[config.mk]
export PLATFORM = ihp-sg13g2
export DESIGN_NAME = sipo_deserializer
export DESIGN_NICKNAME = d
export VERILOG_FILES = /design/src/rtl/sipo_pkg.sv /design/src/rtl/sipo_bit_counter.sv /design/src/rtl/sipo_deserializer.sv
export SDC_FILE = /design/constraint.sdc
export NUM_CORES = 1
export LEC_CHECK = 0
export BUFFER_PORTS_ARGS = -buffer_cell sg13g2_buf_2
export CAP_MARGIN = 20
export CORE_UTILIZATION = 45
export DETAILED_ROUTE_END_ITERATION = 8
export GPL_TIMING_DRIVEN = 0
export PLACE_DENSITY = 0.67
export SYNTH_ARGS = -nofsm -noshare
export SYNTH_HDL_FRONTEND = slang
export SYNTH_SLANG_ARGS = --single-unit
[constraint.sdc]
create_clock -name clock -period 2.1 [get_ports clock]
set_input_delay 0.315 -clock clock [delete_from_list [all_inputs] [get_ports clock]]
set_output_delay 0.315 -clock clock [all_outputs]
set_load 0.05 [all_outputs]
[src/rtl/sipo_pkg.sv]
// -----------------------------------------------------------------------------
// sipo_pkg
//   Shared definitions for the serial-in/parallel-out deserializer.
//
//   Contents:
//     bit_order_e   - placement of the first received bit in the word
//     PARITY_EN     - 1 when the trailing parity bit is compiled in
//     frame_bits()  - serial bits per frame (data bits plus optional parity)
//     count_width() - width of the in-frame bit counter
//
//   Build option:
//     SIPO_PARITY_EN - when defined, every frame carries one trailing parity
//                      bit after the WIDTH data bits.
// -----------------------------------------------------------------------------
package sipo_pkg;

    typedef enum logic {
        ORDER_LSB_FIRST = 1'b0,   // first received bit lands in bit 0
        ORDER_MSB_FIRST = 1'b1    // first received bit lands in bit WIDTH-1
    } bit_order_e;

`ifdef SIPO_PARITY_EN
    localparam bit PARITY_EN = 1'b1;
`else
    localparam bit PARITY_EN = 1'b0;
`endif

    // Serial bits making up one frame.
    function automatic int frame_bits(input int width);
        return width + (PARITY_EN ? 1 : 0);
    endfunction

    // The counter runs 0..frame_bits-1, i.e. at most WIDTH, so it needs
    // enough bits to hold the value WIDTH.
    function automatic int count_width(input int width);
        return $clog2(width + 1);
    endfunction

endpackage : sipo_pkg

[src/rtl/sipo_bit_counter.sv]
// -----------------------------------------------------------------------------
// sipo_bit_counter
//   Modulo-FRAME_BITS bit counter for the deserializer. Counts accepted
//   serial bits, wraps to 0 on the last bit of a frame and can be restarted
//   so that the current bit becomes bit 0 of a new frame.
//
//   Parameters:
//     FRAME_BITS - bits per frame (count runs 0..FRAME_BITS-1)
//     CNT_W      - counter width
//
//   Ports:
//     clock   in   rising-edge clock
//     resetN  in   asynchronous active-low reset, count -> 0
//     enable  in   a bit is accepted this cycle
//     restart in   current bit is bit 0 of a new frame; count -> 1
//     count   out  bits collected in the current frame
//     wrap    out  current accepted bit completes the frame (combinational)
// -----------------------------------------------------------------------------
module sipo_bit_counter #(
    parameter int FRAME_BITS = 8,
    parameter int CNT_W      = 4
) (
    input  logic             clock,
    input  logic             resetN,
    input  logic             enable,
    input  logic             restart,
    output logic [CNT_W-1:0] count,
    output logic             wrap
);

    localparam logic [CNT_W-1:0] LAST = CNT_W'(FRAME_BITS - 1);

    // A restart always begins a fresh frame, so it never completes one,
    // even if the count happened to be sitting on the last position.
    assign wrap = enable && !restart && (count == LAST);

    always_ff @(posedge clock or negedge resetN) begin
        if (!resetN) begin
            count <= '0;
        end else if (restart) begin
            count <= CNT_W'(1);
        end else if (enable) begin
            if (count == LAST) begin
                count <= '0;
            end else begin
                count <= count + CNT_W'(1);
            end
        end
    end

endmodule : sipo_bit_counter

[src/rtl/sipo_deserializer.sv]
// -----------------------------------------------------------------------------
// sipo_deserializer
//   Parametrised serial-in/parallel-out deserializer. Assembles WIDTH-bit
//   words from a bit-strobed serial stream with programmable bit order and
//   frame resynchronisation, and presents them on a valid/ready port backed
//   by a single holding register with sticky overrun detection.
//
//   Build option:
//     SIPO_PARITY_EN - frame becomes WIDTH data bits plus one trailing parity
//                      bit; parityErr reports the parity check of the held
//                      word. Undefined: frame is WIDTH bits, parityErr is 0.
//
//   Parameters:
//     WIDTH      - word width, 2..32
//     MSB_FIRST  - 0: first bit lands in bit 0; 1: first bit in bit WIDTH-1
//     PARITY_ODD - parity sense with SIPO_PARITY_EN (0 even, 1 odd)
//
//   Ports:
//     clock         in   rising-edge clock
//     resetN        in   asynchronous active-low reset
//     serialIn      in   serial data bit
//     serialValid   in   bit strobe, serialIn sampled only when high
//     frameSync     in   with serialValid: current bit is bit 0 of a new word
//     clearOverrun  in   clears the sticky overrun flag
//     parallelOut   out  assembled word
//     outValid      out  parallelOut holds an unconsumed word
//     outReady      in   consumer takes the word when outValid && outReady
//     overrun       out  sticky: a completed word was dropped
//     parityErr     out  parity status of the word on parallelOut
//     bitCount      out  bits collected in the current frame
// -----------------------------------------------------------------------------
module sipo_deserializer
    import sipo_pkg::*;
#(
    parameter int WIDTH      = 8,
    parameter int MSB_FIRST  = 0,
    parameter int PARITY_ODD = 0
) (
    input  logic                       clock,
    input  logic                       resetN,
    input  logic                       serialIn,
    input  logic                       serialValid,
    input  logic                       frameSync,
    input  logic                       clearOverrun,
    output logic [WIDTH-1:0]           parallelOut,
    output logic                       outValid,
    input  logic                       outReady,
    output logic                       overrun,
    output logic                       parityErr,
    output logic [$clog2(WIDTH+1)-1:0] bitCount
);

    localparam int         FRAME_BITS   = frame_bits(WIDTH);
    localparam int         CNT_W        = count_width(WIDTH);
    localparam int         POS_W        = $clog2(WIDTH);
    localparam bit_order_e ORDER        = (MSB_FIRST != 0) ? ORDER_MSB_FIRST
                                                           : ORDER_LSB_FIRST;
    localparam bit         PARITY_SENSE = (PARITY_ODD != 0);

    // Word bit position for a given in-frame slot.
    function automatic logic [POS_W-1:0] slot_to_pos(input logic [CNT_W-1:0] slot);
        if (ORDER == ORDER_MSB_FIRST) begin
            return POS_W'(WIDTH - 1 - int'(slot));
        end
        return POS_W'(slot);
    endfunction

    logic [WIDTH-1:0] shift_p0;     // partial word being assembled
    logic [CNT_W-1:0] slot_c;       // slot the current bit occupies
    logic [WIDTH-1:0] word_c;       // partial word with the current bit merged
    logic [WIDTH-1:0] done_word_c;  // word handed to the output on completion
    logic             frame_done;   // current bit completes a frame
    logic             restart_c;
    logic             load_c;
    logic             drop_c;

    assign restart_c = serialValid && frameSync;

    sipo_bit_counter #(
        .FRAME_BITS (FRAME_BITS),
        .CNT_W      (CNT_W)
    ) u_bit_counter (
        .clock   (clock),
        .resetN  (resetN),
        .enable  (serialValid),
        .restart (restart_c),
        .count   (bitCount),
        .wrap    (frame_done)
    );

    // A sync bit starts from an empty word in slot 0, discarding partial bits.
    // Slots at or beyond WIDTH carry the parity bit and are not stored.
    always_comb begin
        slot_c = frameSync ? '0 : bitCount;
        word_c = frameSync ? '0 : shift_p0;
        if (slot_c < CNT_W'(WIDTH)) begin
            word_c[slot_to_pos(slot_c)] = serialIn;
        end
    end

    // ---- stage 0: serial assembly ----
    // The shift register is emptied when a frame completes so the next frame
    // starts clean regardless of whether the word was loaded or dropped.
    always_ff @(posedge clock or negedge resetN) begin
        if (!resetN) begin
            shift_p0 <= '0;
        end else if (serialValid) begin
            shift_p0 <= frame_done ? '0 : word_c;
        end
    end

`ifdef SIPO_PARITY_EN
    logic parity_err_c;
    logic perr_p1;

    // Completion happens on the parity bit, so the data bits are already in
    // the shift register and the current serial bit is the parity bit.
    assign done_word_c  = shift_p0;
    assign parity_err_c = ((^shift_p0) ^ serialIn) != PARITY_SENSE;
`else
    assign done_word_c  = word_c;
`endif

    // Load when the holding register is empty or being emptied this cycle;
    // otherwise the completed word is lost.
    assign load_c = frame_done && (!outValid || outReady);
    assign drop_c = frame_done && outValid && !outReady;

    // ---- stage 1: holding register ----
    always_ff @(posedge clock or negedge resetN) begin
        if (!resetN) begin
            parallelOut <= '0;
            outValid    <= 1'b0;
        end else if (load_c) begin
            parallelOut <= done_word_c;
            outValid    <= 1'b1;
        end else if (outValid && outReady) begin
            outValid    <= 1'b0;
        end
    end

    // A fresh drop wins over a simultaneous clear.
    always_ff @(posedge clock or negedge resetN) begin
        if (!resetN) begin
            overrun <= 1'b0;
        end else if (drop_c) begin
            overrun <= 1'b1;
        end else if (clearOverrun) begin
            overrun <= 1'b0;
        end
    end

`ifdef SIPO_PARITY_EN
    always_ff @(posedge clock or negedge resetN) begin
        if (!resetN) begin
            perr_p1 <= 1'b0;
        end else if (load_c) begin
            perr_p1 <= parity_err_c;
        end
    end

    assign parityErr = perr_p1;
`else
    // Without a parity bit there is nothing to check; the sense is irrelevant.
    assign parityErr = 1'b0 & PARITY_SENSE;
`endif

endmodule : sipo_deserializer
[ihp-sg13g2_excerpts/config.mk]
# Excerpt of ihp-sg13g2/config.mk
# A value set with ?= is a default, which the design's own settings replace.
export DONT_USE_CELLS += \
sg13g2_lgcp_1 \
sg13g2_sighold \
sg13g2_slgcp_1 \
sg13g2_dfrbp_2
export IO_PLACER_V ?= Metal2
export IO_PLACER_H ?= Metal3
export CORE_MARGIN ?= 17.5
export PLACE_DENSITY ?= 0.65
export MIN_ROUTING_LAYER    ?= Metal2
export MAX_ROUTING_LAYER    ?= Metal5
[ihp-sg13g2_excerpts/tech.lef]
# Excerpt of ihp-sg13g2/lef/sg13g2_tech.lef
LAYER Metal2
  TYPE ROUTING ;
  DIRECTION VERTICAL ;
  PITCH 0.48 ;
  WIDTH 0.20 ;
END Metal2
LAYER Metal3
  TYPE ROUTING ;
  DIRECTION HORIZONTAL ;
  PITCH 0.42 ;
  WIDTH 0.20 ;
END Metal3
LAYER Metal4
  TYPE ROUTING ;
  DIRECTION VERTICAL ;
  PITCH 0.48 ;
  WIDTH 0.20 ;
END Metal4
LAYER Metal5
  TYPE ROUTING ;
  DIRECTION HORIZONTAL ;
  PITCH 0.42 ;
  WIDTH 0.20 ;
END Metal5
# Excerpt of ihp-sg13g2/lef/sg13g2_stdcell.lef
SITE CoreSite
  CLASS CORE ;
  SIZE 0.48 BY 3.78 ;
END CoreSite
[ihp-sg13g2_excerpts/setRC.tcl]
# Excerpt of ihp-sg13g2/setRC.tcl
# kohm/um and pF/um, for estimates until the routed wires are extracted.
set_layer_rc -layer Metal2 -resistance 2.53519E-03 -capacitance 1.69121E-04
set_layer_rc -layer Metal3 -resistance 1.54329E-03 -capacitance 1.82832E-04
set_layer_rc -layer Metal4 -resistance 6.31424E-04 -capacitance 1.66454E-04
set_layer_rc -layer Metal5 -resistance 6.84051E-04 -capacitance 8.57431E-05
set_wire_rc -signal -resistance 2.07259E-03 -capacitance 1.73072E-04
set_wire_rc -clock -resistance 2.48603E-03 -capacitance 1.44812E-04
[ihp-sg13g2_excerpts/cells.lib]
/* An excerpt, not the whole library; the values are those that the flow read. It holds, for a
   selection of cell families, the type with the most instances after synthesis of the first run.
   Some cells of the worst setup path after synthesis of the first run are included. Some of that
   path's arcs have their delay table, in full. Where several tables fit an arc's edges, the slowest
   sets its delay; tables that set no delay on this path are left out. Everything else is left out.
   */
/* ihp-sg13g2/lib/sg13g2_stdcell_typ_1p20V_25C.lib */
library (sg13g2_stdcell_typ_1p20V_25C) {
  delay_model : table_lookup;
  capacitive_load_unit (1,pf);
  leakage_power_unit : "1pW";
  time_unit : "1ns";
  voltage_unit : "1V";
  nom_temperature : 25;
  nom_voltage : 1.2;
  operating_conditions (sg13g2_stdcell_typ_1p20V_25C) {
    process : 1;
    temperature : 25;
    voltage : 1.2;
  }
  lu_table_template (TIMING_DELAY_7x7ds1) {
    variable_1 : input_net_transition;
    variable_2 : total_output_net_capacitance;
  }
  cell (sg13g2_buf_8) {
    area : 23.5872;
    pin (X) {
      direction : "output";
      function : "A";
      timing () {
        related_pin : "A";
        timing_sense : positive_unate;
        timing_type : combinational;
        cell_rise (TIMING_DELAY_7x7ds1) {
          index_1 ("0.0186, 0.0966, 0.174, 0.3294, 0.6408, 1.263, 2.5074");
          index_2 ("0.001, 0.1872, 0.312, 0.5184, 0.864, 1.44, 2.4");
          values ( \
            "0.0558704, 0.128711, 0.172578, 0.244419, 0.365035, 0.565099, 0.898737", \
            "0.0936785, 0.167695, 0.211413, 0.283443, 0.403843, 0.604508, 0.938082", \
            "0.118276, 0.194256, 0.23788, 0.309986, 0.430223, 0.630608, 0.964049", \
            "0.153844, 0.234287, 0.277558, 0.348997, 0.468887, 0.668695, 1.00243", \
            "0.202884, 0.292883, 0.335451, 0.406911, 0.526009, 0.725633, 1.05896", \
            "0.269509, 0.377137, 0.419155, 0.489546, 0.608051, 0.806617, 1.13888", \
            "0.359444, 0.487487, 0.536873, 0.606497, 0.725066, 0.923544, 1.25452" \
          );
        }
      }
    }
    pin (A) {
      direction : "input";
      capacitance : 0.00856578;
    }
  }
  cell (sg13g2_dfrbpq_1) {
    area : 48.9888;
    cell_leakage_power : 510.516;
    pin (Q) {
      direction : "output";
      function : "IQ";
    }
    pin (CLK) {
      direction : "input";
      capacitance : 0.00276968;
    }
    pin (D) {
      direction : "input";
      capacitance : 0.00141962;
    }
    pin (RESET_B) {
      direction : "input";
      capacitance : 0.00508666;
    }
    ff (IQ,IQN) {
      clear : "RESET_B'";
      clocked_on : "CLK";
      next_state : "D";
    }
  }
  cell (sg13g2_mux2_1) {
    area : 18.144;
    pin (X) {
      direction : "output";
      function : "(!S*A0)+(S*A1)";
      timing () {
        related_pin : "S";
        timing_sense : negative_unate;
        timing_type : combinational;
        when : "(A0 * !A1)";
        cell_fall (TIMING_DELAY_7x7ds1) {
          index_1 ("0.0186, 0.0966, 0.174, 0.3294, 0.6408, 1.263, 2.5074");
          index_2 ("0.001, 0.0234, 0.039, 0.0648, 0.108, 0.18, 0.3");
          values ( \
            "0.138607, 0.204684, 0.240811, 0.299048, 0.395457, 0.555442, 0.821987", \
            "0.171992, 0.237997, 0.274246, 0.332492, 0.428918, 0.58914, 0.855724", \
            "0.193266, 0.259153, 0.295551, 0.353757, 0.450214, 0.610351, 0.876965", \
            "0.223782, 0.289763, 0.326061, 0.384371, 0.480781, 0.640974, 0.90745", \
            "0.268417, 0.334422, 0.370815, 0.429111, 0.525507, 0.685743, 0.952196", \
            "0.330238, 0.396961, 0.433315, 0.491585, 0.588106, 0.748273, 1.01484", \
            "0.412935, 0.481315, 0.517845, 0.576458, 0.672935, 0.833431, 1.0999" \
          );
        }
      }
    }
    pin (A0) {
      direction : "input";
      capacitance : 0.00278055;
    }
    pin (A1) {
      direction : "input";
      capacitance : 0.00288461;
    }
    pin (S) {
      direction : "input";
      capacitance : 0.00505031;
    }
  }
  cell (sg13g2_nand2_1) {
    area : 7.2576;
    cell_leakage_power : 81.2456;
    pin (Y) {
      direction : "output";
      function : "!(A*B)";
    }
    pin (A) {
      direction : "input";
      capacitance : 0.00288593;
    }
    pin (B) {
      direction : "input";
      capacitance : 0.00297812;
    }
  }
  cell (sg13g2_o21ai_1) {
    area : 9.072;
    cell_leakage_power : 126.64;
    pin (Y) {
      direction : "output";
      function : "!((A1+A2)*B1)";
    }
    pin (A1) {
      direction : "input";
      capacitance : 0.00337155;
    }
    pin (A2) {
      direction : "input";
      capacitance : 0.0033406;
    }
    pin (B1) {
      direction : "input";
      capacitance : 0.00320963;
    }
  }
}
# Word level (Yosys, flattened, before mapping)
# Cells that the tools add are included.
dict set report totals {
  input_bits 7
  out_inout_bits 15
  regBits 22
  wordCells 39
}
dict set report classes {
  order_cmp 3
  eq_ne 1
  addsub 1
  n_reduce_logical 15
  n_mux 14
}
# operator n
set ops {}
lappend ops {{two-way mux 8 bit} 3}
lappend ops {{two-way mux 4 bit} 4}
lappend ops {{bitwise mux 8 bit} 1}
lappend ops {{logical AND 1 bit} 8}
lappend ops {{nonzero test 2 bit} 3}
lappend ops {{two-way mux 1 bit} 5}
lappend ops {{adder 4 x 1 -> 4 bit (second input constant)} 1}
lappend ops {{equality test 4 x 3 -> 1 bit (second input constant)} 1}
lappend ops {{< comparator 3 x 4 -> 1 bit (second input constant)} 1}
lappend ops {{< comparator 4 bit (second input constant)} 1}
lappend ops {{demux 1 bit (select 3 bit)} 1}
lappend ops {{greater-or-equal comparator 3 x 1 -> 1 bit (second input constant)} 1}
lappend ops {{logical NOT 1 bit} 3}
lappend ops {{logical OR 1 bit} 1}

# Longest topological paths before layout
# Gate-level depths: netlist of the first run.
dict set report logic_depth {
  word_depth 8
  mapped_depth 6
  mapped_depth_nobuf 4
}

# Modules after synthesis
# A second synthesis of the first run with hierarchy kept.
dict set report hier_totals {
  cells_unflattened 127
  hier_area_um2 2095.6
}
# mod cells_each seq_area_each_um2 n_inst area_per_inst_um2
set modules_own_cells {}
lappend modules_own_cells {sipo_deserializer 111 881.8 1 1778.0}
lappend modules_own_cells {sipo_bit_counter 16 196.0 1 317.5}

# Worst setup path before layout of the first run
# No wires, ideal clock.
dict set report synth_path {
  path_type {register -> register}
  start {register u_bit_counter.count[1]}
  end {register parallelOut[1]}
  required_ns 1.977
  setup_time_ns 0.123
  setup_slack_ns 0.924
  path_stages_with_launch 6
  period_less_slack_ns 1.176
  arrival_time_ns 1.053
  path_buffers 2
  cell_sequence {dfrbpq_1 -> buf_8 -> nand3_1 -> nor4_2 -> buf_8 -> mux2_1}
}
dict set report synth_via {
  elab_chain_cells 7
  word_cells_on_any_way 12
  classes_between {order compare: 3; eq/ne: 1; mux: 5; reduce/logical: 3}
}
# item line_no
set synth_rtl {}
lappend synth_rtl {{start, declared} sipo_bit_counter.sv:27} ;# output logic [CNT_W-1:0] count,
lappend synth_rtl {{start signal, assigned} sipo_bit_counter.sv:46} ;# count <= count + CNT_W'(1);
lappend synth_rtl {{two-way mux 4 bit} sipo_deserializer.sv:94} ;# slot_c = frameSync ? '0 : bitCount;
lappend synth_rtl {{< comparator 3 x 4 -> 1 bit (not written as such) / greater-or-equal comparator 3 x 1 -> 1 bit (equally long branches)} sipo_deserializer.sv:97} ;# word_c[slot_to_pos(slot_c)] = serialIn;
lappend synth_rtl {{logical AND 1 bit (not written as such)} sipo_deserializer.sv:97}
lappend synth_rtl {{two-way mux 1 bit (not written as such)} sipo_deserializer.sv:97}
lappend synth_rtl {{demux 1 bit (select 3 bit)} sipo_deserializer.sv:97}
lappend synth_rtl {{bitwise mux 8 bit} sipo_deserializer.sv:97}
lappend synth_rtl {{two-way mux 8 bit} sipo_deserializer.sv:96} ;# if (slot_c < CNT_W'(WIDTH)) begin
lappend synth_rtl {{end signal, assigned} sipo_deserializer.sv:135} ;# parallelOut <= done_word_c;
lappend synth_rtl {{end, declared} sipo_deserializer.sv:45} ;# output logic [WIDTH-1:0] parallelOut,
# Parallel ways exist; a longest one is shown, timed or not.
# A chain may end at the register's enable or synchronous reset.

# Worst setup path after layout of the first run
dict set report layout_path {
  start {register u_bit_counter.count[1]}
  end {register parallelOut[5]}
}
# Same word-level chain as after synthesis.

# Use of the excerpt's cells after synthesis of the first run
# lib_cell n area_um2
set synth_cells_by_type {}
lappend synth_cells_by_type {dfrbpq_1 21 1028.8}
lappend synth_cells_by_type {nand2_1 14 101.6}
lappend synth_cells_by_type {o21ai_1 13 117.9}
lappend synth_cells_by_type {mux2_1 12 217.7}
lappend synth_cells_by_type {buf_8 3 70.8}
lappend synth_cells_by_type {{other types (22)} 60 575.1}
lappend synth_cells_by_type {{all cells} 123 2111.9}

# Worst setup path after synthesis of the first run, arc by arc
# No wires, ideal clock.
dict set report synth_path_start {
  path_type {register -> register}
  launch_clock_arrival_ns 0.0000
}
# lib_cell pins edges input_transition_ns fanout load_pF arc_delay_ns
set synth_arcs {}
lappend synth_arcs {dfrbpq_1 CLK->Q rise->rise 0.0000 3 0.0645 0.3268}
lappend synth_arcs {buf_8 A->X rise->rise 0.2677 10 0.0287 0.1514}
lappend synth_arcs {nand3_1 B->Y rise->fall 0.0390 3 0.0115 0.1246}
lappend synth_arcs {nor4_2 C->Y fall->rise 0.1521 1 0.0087 0.1743}
lappend synth_arcs {buf_8 A->X rise->rise 0.1458 10 0.0432 0.1264}
lappend synth_arcs {mux2_1 S->X rise->fall 0.0401 1 0.0014 0.1491}
dict set report synth_path_end {
  arrival_time_ns 1.0525
  required_ns 1.9766
  setup_slack_ns 0.9241
}

==> results by stage, run 1 <==
Clock network:
- The H-tree was split into 2 levels.
- Gates resized during post-CTS repair numbered 0.
- At the later pin of the worst-skew pair, clock insertion delay measures ~200 ps.
- The clock net in this run drives a total of 21 sinks.
- Once the clock tree was built, the setup fixing pass inserted 0 buffers.
- The CTS tree is built.
- The root cell of the clock tree is buf_2.
- The number of hold-repair buffers added at the cts stage is 0.
- The TritonCTS buffer count is 5.
- The maximum root-to-sink buffer count is 2.
- The clock transition time at the flip-flop clock pins of the worst setup and hold paths is 60 ps.

Run status:
- The flow ran to the end, and the final reports show no timing, DRC or antenna violations.

Finish:
- Leaving out fill and tap cells, the most frequent cell in the layout is buf_2.
- Of the cells placed in the final design, the portion with a size suffix greater than 1 is 0.203.
- The layout overhead on the synthesized area is 13.7%.
- For this run, the share of the core covered by cells in the final layout is 0.548.
- After filler insertion, the fill cell instance count of the layout stands at 260.
- The final design instance area without fill is roughly 2400 µm².
- For this run, the post-layout net count is approximately 160.
- In the final layout, the multi-input gates occupy 931 µm².
- The library cells used most frequently in the layout, excluding fill and tap cells, are buf_2, dfrbpq_1, nand2_1.
- The flip-flop and latch area is 1030 µm².
- The number of antenna cells inserted is 0.

Critical path:
- The slowest stage of the critical path belongs to the cell dfrbpq_1.
- STA classifies the critical path endpoint as a flip-flop.
- The delay of the slowest cell on the worst path is ~240 ps.
- Data arrives at the worst endpoint at 1580 ps.
- The number of stages on the worst setup path is 7.
- The startpoint of the worst register-to-register path is u_bit_counter.count[1]$_DFFE_PN0P_.
- The peak fanout along the critical path is 8.
- Traced cell by cell, the critical path runs through buf_8 -> buf_1 -> nand3_1 -> nor4_2 -> buf_8 -> buf_1 -> mux2_1.
- The family with the most delay on the worst path is buffers and inverters.
- The data required time of the critical path is 2180 ps.
- The end point of the critical path is parallelOut[5]$_DFFE_PN0P_.
- The endpoint identified for the worst register-to-register timing path is parallelOut[5]$_DFFE_PN0P_.
- The kind of critical path is reg2reg.
- The startpoint kind of the worst setup timing path is a flip-flop.
- The depth of the most critical reg-to-reg path is 7.
- In this run the worst setup path begins at u_bit_counter.count[1]$_DFFE_PN0P_.
- The setup slack on the worst flop-to-flop path is 600 ps.
- Together, buffers and inverters on the worst path number 4.

Place:
- The number of buffer cells added on primary ports is 18.
- At the end of routability-driven placement, the weighted congestion stood at 0.471.
- The placed instances occupy a cell area of 2340 µm².
- Summed over all nets, the half-perimeter wirelength after detailed placement is 2870 µm.

Power and ir drop:
- The leakage dissipation is 133 nW.
- The maximum vdd drop is 3970 µV.
- For this design the ratio of total power to cell area is 423 nW/µm².

Drt:
- The count of routing violations after the opening detailed-route iteration is 85.
- The number of routed nets with antenna violations is 0.
- The final route contains approximately 950 vias.
- For this run, design rule violations remaining after detail routing come to 0.
- The final routed wirelength across all metal layers is 3710 µm.
- The mean number of vias per cell is 6.02.
- The number of iterations in the first detailed-routing pass is 4.
- The average detailed-routed wire length per instance is 23.5 µm.

Timing:
- At the pin with the least slew margin, the transition time is 224 ps.
- Setup repair after global routing left no endpoint under its margin.
- The final setup violation count is 0.
- Dividing the final minimum period by the clock period gives 0.713.
- The max-fanout violation count is 0.
- The setup TNS is 0 ps.
- The maximum clock frequency is between 600 and 700 MHz.
- The final count of pins violating max slew is 0.
- The worst path needs 1500 ps of the cycle, external delays included.
- Headroom to the max-slew limit came out at 0.911.
- The final hold violation count is 0.
- The clock arrives with between 4 and 5 ps of skew.

Die:
- The die covers 10700 µm².
- The die is 104 µm tall.
- For this configuration, the core starts out at a cell density of 0.482.
- The die is 104 µm wide.
- The count of inserted tapcells is 0.
- The region available for standard cell placement spans 4380 µm².
- The number of ports placed on the die boundary is 22.
- The row count is 17.

Logic synthesis:
- In this run the cell area of the synthesized design comes to roughly 2100 µm².
- In the synthesized netlist, the number of instances is 123.
- The share of the Yosys chip area taken by registers is 0.487.
- Synthesis inferred 21 register bits.
- Of all cell types, the one taking the most synthesized area is dfrbpq_1.
- After synthesis, the cell types taking the most area are dfrbpq_1, mux2_1, o21ai_1.
- The synthesized net count is 130.
- The area fraction of the dominant cell type after synthesis is 0.487.
- For this run, the number of Yosys warnings is 1.
- In this run, distinct cell masters in the synthesized netlist total 27.
- The mean post-synth cell area is ~17 µm².

Global routing:
- The total overflow left after global routing is 0.
- Entering global routing, the biggest net connects 9 pins.
- The number of antenna violations at the first check in global routing came to 0.
- The total global routing track utilization is 0.0539.
- The first global-routing pass estimated approximately 6300 µm of wire.
- The number of global-route vias before repair was 1025.

Flow run:
- The tool flagged a number of max-cap violations equal to 0.

Worst hold path:
- The class of the tightest hold or removal check is reg2reg.
- The startpoint of the worst hold path is shift_p0[5]$_DFFE_PN0P_.
synthesized netlist by cell type:
cell type and instances:
a22oi_1 1, or2_1 1, nor2_2 1, nand3_1 4
inv_1 5, dfrbpq_1 21, o21ai_1 13, buf_4 1
a21o_1 3, tielo 1, nor2_1 5, nor2b_1 4
a221oi_1 2, nor2b_2 1, buf_8 3, nor3_1 3
a21oi_1 7, and2_1 3, nand2b_1 7, nor4_1 3
nor4_2 1, buf_2 2, and3_1 2, or3_1 1
buf_1 2, mux2_1 12, nand2_1 14
cell families after synthesis:
| group | after synthesis | share of synthesized area |
|---|---|---|
| and+or+nand+nor | 50 | 0.215 |
| AOI/OAI and AO/OA | 26 | 0.123 |
| DFF | 21 | 0.487 |
| buffers and inverters | 13 | 0.0687 |
| muxes | 12 | 0.103 |
| other | 1 | 0.00344 |
worst reg2reg max path: cells and delay by family, from the launching register on:
| kind | cells | stage delay (ps) |
|---|---|---|
| buffers and inverters | 4 | 570 |
| and+or+nand+nor | 2 | 380 |
| DFF | 1 | 240 |
| muxes | 1 | 210 |
registers in the layout, indices dropped and copies added, names as in the netlist:
| name | cells |
|---|---|
| overrun | 1 |
| shift_p0 | 7 |
| parallelOut | 8 |
| u_bit_counter.count | 4 |
| outValid | 1 |
metal layers:
layer | share of wire | wire [µm] | GRT usage
Metal4 | 0.033 | 123 | 0.00273
Metal3 | 0.43 | 1590 | 0.0808
Metal2 | 0.54 | 2000 | 0.140
Metal5 | 0 | 0 | 0
per-stage QoR:
stage | cells | power, mW | hold slack, ps | setup WS, ps
floorplan | 123 | 0.819 | 270 | 924
detailed placement | 150 | 0.889 | 291 | 607
finish | 158 | 1.02 | 308 | 603
global route | 158 | 1.07 | 292 | 485
CTS | 158 | 1.03 | 303 | 579
global placement | 141 | 0.880 | 285 | 972
worst min path at each step:
| stage | end | slack [ps] | cells after the start |
|---|---|---|---|
| 2_1_floorplan | shift_p0[5]$_DFFE_PN0P_ | 270 | 2 |
| 3_3_place_gp | shift_p0[5]$_DFFE_PN0P_ | 280 | 2 |
| 3_5_place_dp | parallelOut[0]$_DFFE_PN0P_ | 290 | 2 |
| 4_1_cts | u_bit_counter.count[3]$_DFFE_PN0P_ | 300 | 3 |
| 5_1_grt | overrun$_DFFE_PN0P_ | 290 | 4 |
| 6_report | shift_p0[5]$_DFFE_PN0P_ | 310 | 2 |
power by group:
group | internal [mW] | switching [mW]
logic | 0.0908 | 0.154
clock network | 0.0518 | 0.0867
registers | 0.611 | 0.0210
total | 0.754 | 0.262
final cells by class:
class,instances,area share
repair buffers,27,0.0952
flip-flops and latches,21,0.428
multi-input cells,88,0.387
inverters,5,0.0113
clock inverters,3,0.00680
clock buffers,5,0.0189
plain buffers,8,0.0491
tie cells,1,0.00302
(Power assumes the default switching activity.)
==> run 2: changes to the inputs <==
==> constraint.sdc (replaced) <==
create_clock -name clock -period 1.51 [get_ports clock]
set_input_delay 0.2265 -clock clock [delete_from_list [all_inputs] [get_ports clock]]
set_output_delay 0.2265 -clock clock [all_outputs]
set_load 0.05 [all_outputs]
==> results by stage, run 2 (synthesis results as in run 1) <==
Critical path:
- The depth of the most critical reg-to-reg path is 7.
- The worst register-to-register path has a setup slack of 110 ps.
- STA puts the critical path data required time at 1600 ps.
- The startpoint of the worst register-to-register path is u_bit_counter.count[1]$_DFFE_PN0P_.
- The end of the worst register-to-register path is parallelOut[5]$_DFFE_PN0P_.
- Of all nets on the critical path, the largest fanout is 8.
- The worst setup path is launched from a flip-flop.
- The kind of end point of the critical path is a flip-flop.
- The critical path is of the reg2reg type.
- The arrival time at the worst endpoint is 1490 ps.

Timing:
- The final count of pins violating max slew is 0.
- The setup TNS is 0 ps.
- Setup repair after global routing left no endpoint under its margin.
- In this run the tightest slew margin relative to its limit is 0.911.
- The final setup violation count is 0.
- The max-fanout violation count is 0.
- Timing would allow up to ~700 MHz.
- The final hold violation count was 0.
- The final critical delay including setup and external delays is 1400 ps.
- The final period utilization is 0.930.
- For the pin with the worst max-slew slack, the measured transition is 224 ps.
- On the final layout, the worst clock skew is roughly 4.3 ps.

Power and ir drop:
- The leakage dissipation is about 130 nW.
- The maximum vdd drop is 5510 µV.
- The total power per unit cell area is 586 nW/µm².
- The sum of internal, switching and leakage power is around 1.4 mW.

Die:
- The vertical die dimension is 104 µm.
- The floorplan core area is 4380 µm².
- Measured along the x axis, the die boundary spans 104 µm.
- The initialized floorplan defines 17 standard-cell rows.
- The flow inserted 0 tap cells.
- The die covers 10700 µm².
- For this design the top-level I/O count stands at 22.
- For this configuration, the core starts out at a cell density of 0.482.

Worst hold path:
- The startpoint of the worst hold path is serialValid.
- The worst hold path passes through 3 cells.
- For hold timing, the worst endpoint is u_bit_counter.count[3]$_DFFE_PN0P_.
- The min-delay analysis places its worst path in the category in2reg.

Drt:
- The mean number of vias per cell is just under 6.
- Wires add up to 3720 µm.
- The number of routed nets with antenna violations is 0.
- For this run, design rule violations remaining after detail routing come to 0.
- The Metal3 wire length is 1590 µm.
- The average detailed-routed wire length per instance is 23.4 µm.
- The via total after detailed routing is 948.
- In the final routing, the length of wire on Metal2 measures roughly 2000 µm.
- The count of routing violations after the opening detailed-route iteration is 78.
- The pre-antenna-repair detailed-routing pass consisted of 4 iterations.
- The Metal4 wirelength from detailed routing is 161 µm.

Finish:
- The flip-flop and latch area is 1030 µm².
- Fill cells in the final layout number 262.
- The largest registers in the layout are parallelOut (8), shift_p0 (7), u_bit_counter.count (4).
- The multi-input combinational cell area is 931 µm².
- Leaving out fill and tap cells, the most frequent cells in the layout are buf_2, dfrbpq_1, nand2_1.
- The layout overhead on the synthesized area is 14.2%.
- The count of nets after finishing is 165.
- The most flop-heavy register is parallelOut.
- The most common cell after layout, fill and taps aside is buf_2.
- The repair_antennas step left the layout with diodes totalling 0.
- The register with the most flip-flops in the layout has 8 of them.
- The share of layout cells above drive strength 1 is 0.208.

Clock network:
- Clock tree synthesis found a total of 21 sinks.
- The CTS tree is built.
- The insertion delay of the later-clocked pin in the worst-skew pair is roughly 200 ps.
- The clock passes through at most 2 buffers.
- The clock transition time at the flip-flop clock pins of the worst setup and hold paths is 70 ps.
- The TritonCTS buffer count is 5.
- The cell sitting at the root of the clock tree is a buf_2.
- The clock tree synthesis step divided the H-tree into 2 levels.

Place:
- The number of buffer cells added on primary ports is 18.
- The wire-length estimate of the detail-placed layout is approximately 2900 µm.
- The final weighted congestion in routability-driven placement is 0.471.

Global routing:
- For this run, the total global-route usage over all layers was measured as 0.0539.
- The first global-routing pass estimated around 6300 µm of wire.
- The number of antenna violations at the first check in global routing was 0.
- The number of global-route vias before repair is 1025.
- Entering global routing, the biggest net connects 9 pins.
- Global routing finished with a remaining overflow of 0.

Run status:
- The flow ran to the end, and the final reports show no timing, DRC or antenna violations.

Flow run:
- Across the run, the number of max-cap violations was 0.
-- run 2: changes by cell type in the layout (fill, tap and decap cells not counted) --
cell,before,now
buf_2,25,26
-- run 2: area by class of cell --
cell class,count,area share
repair buffers,28,0.0986
inverters,5,0.0113
clock buffers,5,0.0188
plain buffers,8,0.0489
clock inverters,3,0.00677
tie cells,1,0.00301
multi-input cells,88,0.386
flip-flops and latches,21,0.427
-- run 2: worst max path at each step --
stage | startpoint | end | slack [ps] | depth (start not counted)
3_5_place_dp | u_bit_counter.count[1]$_DFFE_PN0P_ | parallelOut[6]$_DFFE_PN0P_ | 20 | 7
3_3_place_gp | u_bit_counter.count[1]$_DFFE_PN0P_ | parallelOut[6]$_DFFE_PN0P_ | 450 | 5
6_report | u_bit_counter.count[1]$_DFFE_PN0P_ | parallelOut[5]$_DFFE_PN0P_ | 110 | 7
4_1_cts | u_bit_counter.count[1]$_DFFE_PN0P_ | parallelOut[5]$_DFFE_PN0P_ | 70 | 7
5_1_grt | u_bit_counter.count[1]$_DFFE_PN0P_ | parallelOut[7]$_DFFE_PN0P_ | 20 | 7
2_1_floorplan | u_bit_counter.count[1]$_DFFE_PN0P_ | parallelOut[1]$_DFFE_PN0P_ | 330 | 5
-- run 2: power breakdown --
group	internal (mW)	switching (mW)	total, mW
Combinational	0.127	0.214	0.341
Clock	0.0721	0.121	0.194
Sequential	0.850	0.0291	0.879
-- run 2: layer usage --
layer   GRT usage  vias to the layer above  share of wire
Metal2      0.140                      423           0.53
Metal3     0.0808                       13           0.43
Metal5          0                        -              0
Metal4    0.00273                        0          0.043
Metal1          -                      512              -
-- run 2: worst max-delay path, cell delays in order, from the launching register on --
cell and delay [ps]:
dfrbpq_1 240, buf_8 100, buf_1 160, nand3_1 180, nor4_2 180, buf_8 120, buf_2 130, mux2_1 180
-- run 2: timing repair --
item / CTS / global route
setup buffers: 0 / 1
pin swaps: 0 / 1
setup endpoints to repair: 5 / 3
resized for setup: 1 / 0
hold buffers: 0 / 0
endpoints found under the hold margin: 0 / 0
-- run 2: metrics by stage --
| step | utilization | setup slack (ps) | instances | cell area (µm²) | hold slack [ps] |
|---|---|---|---|---|---|
| 2_1_floorplan | - | 334 | 123 | 2110 | 270 |
| 3_3_place_gp | 0.519 | 449 | 141 | 2280 | 285 |
| 3_5_place_dp | 0.534 | 17.3 | 150 | 2340 | 291 |
| 4_1_cts | 0.549 | 72.0 | 158 | 2400 | 215 |
| 5_1_grt | 0.551 | 16.4 | 159 | 2410 | 204 |
| 6_report | 0.551 | 106 | 159 | 2410 | 227 |
==> run 3: changes to the inputs <==
--- a/config.mk
+++ b/config.mk
@@ -10,7 +10,7 @@
 export CORE_UTILIZATION = 45
 export DETAILED_ROUTE_END_ITERATION = 8
 export GPL_TIMING_DRIVEN = 0
-export PLACE_DENSITY = 0.67
+export PLACE_DENSITY = 0.71
 export SYNTH_ARGS = -nofsm -noshare
 export SYNTH_HDL_FRONTEND = slang
 export SYNTH_SLANG_ARGS = --single-unit
==> constraint.sdc (replaced) <==
create_clock -name clock -period 1.51 [get_ports clock]
set_input_delay 0.302 -clock clock [delete_from_list [all_inputs] [get_ports clock]]
set_output_delay 0.302 -clock clock [all_outputs]
set_load 0.05 [all_outputs]
==> results by stage, run 3 (synthesis results as in run 1) <==
Drt:
- The routed length on Metal2 is 1970 µm.
- The count of nets left with antenna violations once routing finished came out at 0.
- After detailed routing, the number of remaining DRC violations is 0.
- After detailed routing, the average wire length per cell comes to 23.6 µm.
- The final routed wirelength across all metal layers is around 3700 µm.
- The Metal4 wirelength from detailed routing is 148 µm.
- In the detailed route, the total length drawn on Metal3 is 1610 µm.
- The pre-antenna-repair detailed-routing pass consisted of 4 iterations.
- The count of routing violations after the opening detailed-route iteration is 81.
- The mean number of vias per cell is 5.97.
- The via total after detailed routing is roughly 940.

Die:
- The row count is 17.
- Across the placement rows, the number of tap cells is 0.
- In this run the standard cell core region covers 4380 µm².
- Measured along the y axis, the die boundary spans 104 µm.
- The number of ports placed on the die boundary is 22.
- The die covers 10700 µm².
- The width of the die is ~100 µm.
- The starting density of the core is 0.482.

Timing:
- The final period utilization is 0.934.
- The final clock skew is 11.8 ps.
- Counting I/O delays and the setup requirement, the final critical path takes about 1400 ps.
- The relative max-transition margin is 0.908.
- The setup TNS is 0 ps.
- After layout, the worst setup slack is ~100 ps.
- For the pin with the worst max-slew slack, the measured transition is around 230 ps.
- The final hold violation count is 0.
- The max-fanout violation count is 0.
- The final setup violation count is 0.
- Setup repair after global routing left no endpoint under its margin.
- The final count of pins violating max slew is 0.
- Derived from the worst setup path, the maximum achievable clock frequency is 709 MHz.

Clock network:
- Clock-pin slew was measured on the worst setup and hold paths at about 60 ps.
- The H-tree was split into 2 levels.
- The root buffer cell chosen for the clock tree is buf_2.
- The CTS tree is built.
- TritonCTS created 5 clock buffers.
- The clock sink count is 21.
- The number of hold buffers added after CTS was 0.
- The insertion delay of the later-clocked pin in the worst-skew pair is approximately 200 ps.
- The maximum root-to-sink buffer count is 2.

Global routing:
- The number of antenna violations at the first check in global routing is 0.
- Entering global routing, the biggest net connects 9 pins.
- The remaining global-route overflow is 0.
- The first-pass GRT wire length is 6160 µm.
- The number of global-route vias before repair was 987.
- In the global route stage, overall resource usage came out at 0.0526.

Place:
- Summing all placed instances gives a cell area of roughly 2300 µm².
- The sum of net half-perimeters after detailed placement is between 2000 and 3000 µm.
- Buffers placed on the I/O ports in this run total 18.
- The final weighted congestion in routability-driven placement is 0.476.
- The worst setup timing slack at the placement stage is 21.4 ps.

Finish:
- The library cell used most frequently in the layout, excluding fill and tap cells, is buf_2.
- The final design instance area without fill is 2400 µm².
- Ranked by flip-flop count, first place goes to parallelOut.
- After the last flow step, the layout net total stands at 164.
- The number of antenna cells inserted is 0.
- The total of fill cells in the finished design is approximately 260.
- The library cells used most frequently in the layout, excluding fill and tap cells, are buf_2, dfrbpq_1, nand2_1.
- For this run, the share of the core covered by cells in the final layout is 0.549.
- The layout overhead on the synthesized area is 13.8%.
- The register with the most flip-flops in the layout has 8 of them.
- Of the cells placed in the final design, the portion with a size suffix greater than 1 is 0.209.
- The largest registers in the layout are parallelOut (8), shift_p0 (7), u_bit_counter.count (4).

Run status:
- The run finished with clean final reports.

Critical path:
- For the worst setup path, the data arrival time is between 1000 and 1500 ps.
- The startpoint kind of the worst setup timing path is a flip-flop.
- The kind of critical path is reg2reg.
- Data on the critical path is required at its endpoint by 1590 ps.
- STA classifies the critical path endpoint as a flip-flop.
- Of all nets on the critical path, the largest fanout is 8.

Power and ir drop:
- Summed over all nets, the switching power comes to 0.370 mW.
- The share of total power in sequential cells is 0.620.
- The internal power of the cells totals about 1.0 mW.
- For this design the ratio of total power to cell area is 590 nW/µm².
- Of the total power, the clock network draws 0.138.
- The net switching fraction of the power is 0.261.
- The combinational group share of total power is 0.242.
- The maximum vdd drop is between 2000 and 3000 µV.
- The leakage dissipation is 133 nW.

Flow run:
- The tool flagged a number of max-cap violations equal to 0.

Worst hold path:
- The tightest min-delay check is of the reg2reg type.
## run 3: cell types whose count changed in the layout (fill, tap and decap cells not counted), sizes merged
cell,before,now
buf,41,40
## run 3: path summary, 6_finish.rpt
path | from | cells past startpoint | endpoint | slack, ps
min in group asynchronous | resetN | 2 | shift_p0[0]$_DFFE_PN0P_ | 520
setup reg to reg | u_bit_counter.count[1]$_DFFE_PN0P_ | 7 | parallelOut[2]$_DFFE_PN0P_ | 100
hold reg to reg | shift_p0[5]$_DFFE_PN0P_ | 2 | shift_p0[5]$_DFFE_PN0P_ | 300
max in group asynchronous | resetN | 3 | parallelOut[6]$_DFFE_PN0P_ | 730
setup / recovery | u_bit_counter.count[1]$_DFFE_PN0P_ | 7 | parallelOut[2]$_DFFE_PN0P_ | 100
hold / removal | shift_p0[5]$_DFFE_PN0P_ | 2 | shift_p0[5]$_DFFE_PN0P_ | 300
## run 3: routing by layer
metal,part of all wire,GRT usage,vias to the layer above
Metal3,0.43,0.0822,18
Metal1,-,-,505
Metal4,0.040,0.00410,0
Metal5,0,0,-
Metal2,0.53,0.131,421
## run 3: cell type report
type / instances / area [µm²] / area share
inverters: 5 / 27.2 / 0.0113
multi-input cells: 88 / 931 / 0.387
repair buffers: 27 / 230 / 0.0958
tie cells: 1 / 7.26 / 0.00302
flip-flops and latches: 21 / 1030 / 0.428
clock inverters: 3 / 16.3 / 0.00679
plain buffers: 8 / 118 / 0.0491
clock buffers: 5 / 45.4 / 0.0189
## run 3: power groups by stage
stage               Sequential, mW  Combinational (mW)  Clock [mW]
global route                 0.885               0.368       0.231
CTS                          0.881               0.344       0.203
floorplan                    0.986               0.152           0
global placement             0.892               0.331           0
detailed placement           0.896               0.344           0
finish                       0.880               0.343       0.196
## run 3: through the flow
stage | cells | power, mW | hold WS (ps)
floorplan | 123 | 1.14 | 270
global placement | 141 | 1.22 | 284
detailed placement | 150 | 1.24 | 288
CTS | 158 | 1.43 | 296
global route | 158 | 1.48 | 273
finish | 158 | 1.42 | 302
## run 3: repair_timing
action | in CTS | in global routing
setup endpoints to repair | 1 | 0
setup buffers | 0 | 0
endpoints found under the hold margin | 0 | 0
gates resized for setup | 1 | 0
## run 3: worst max-delay path: stages, from the launching register on
cell and delay (ps):
dfrbpq_1 240, buf_8 100, buf_1 150, nand3_1 180
nor4_2 180, buf_8 120, buf_2 130, mux2_1 180
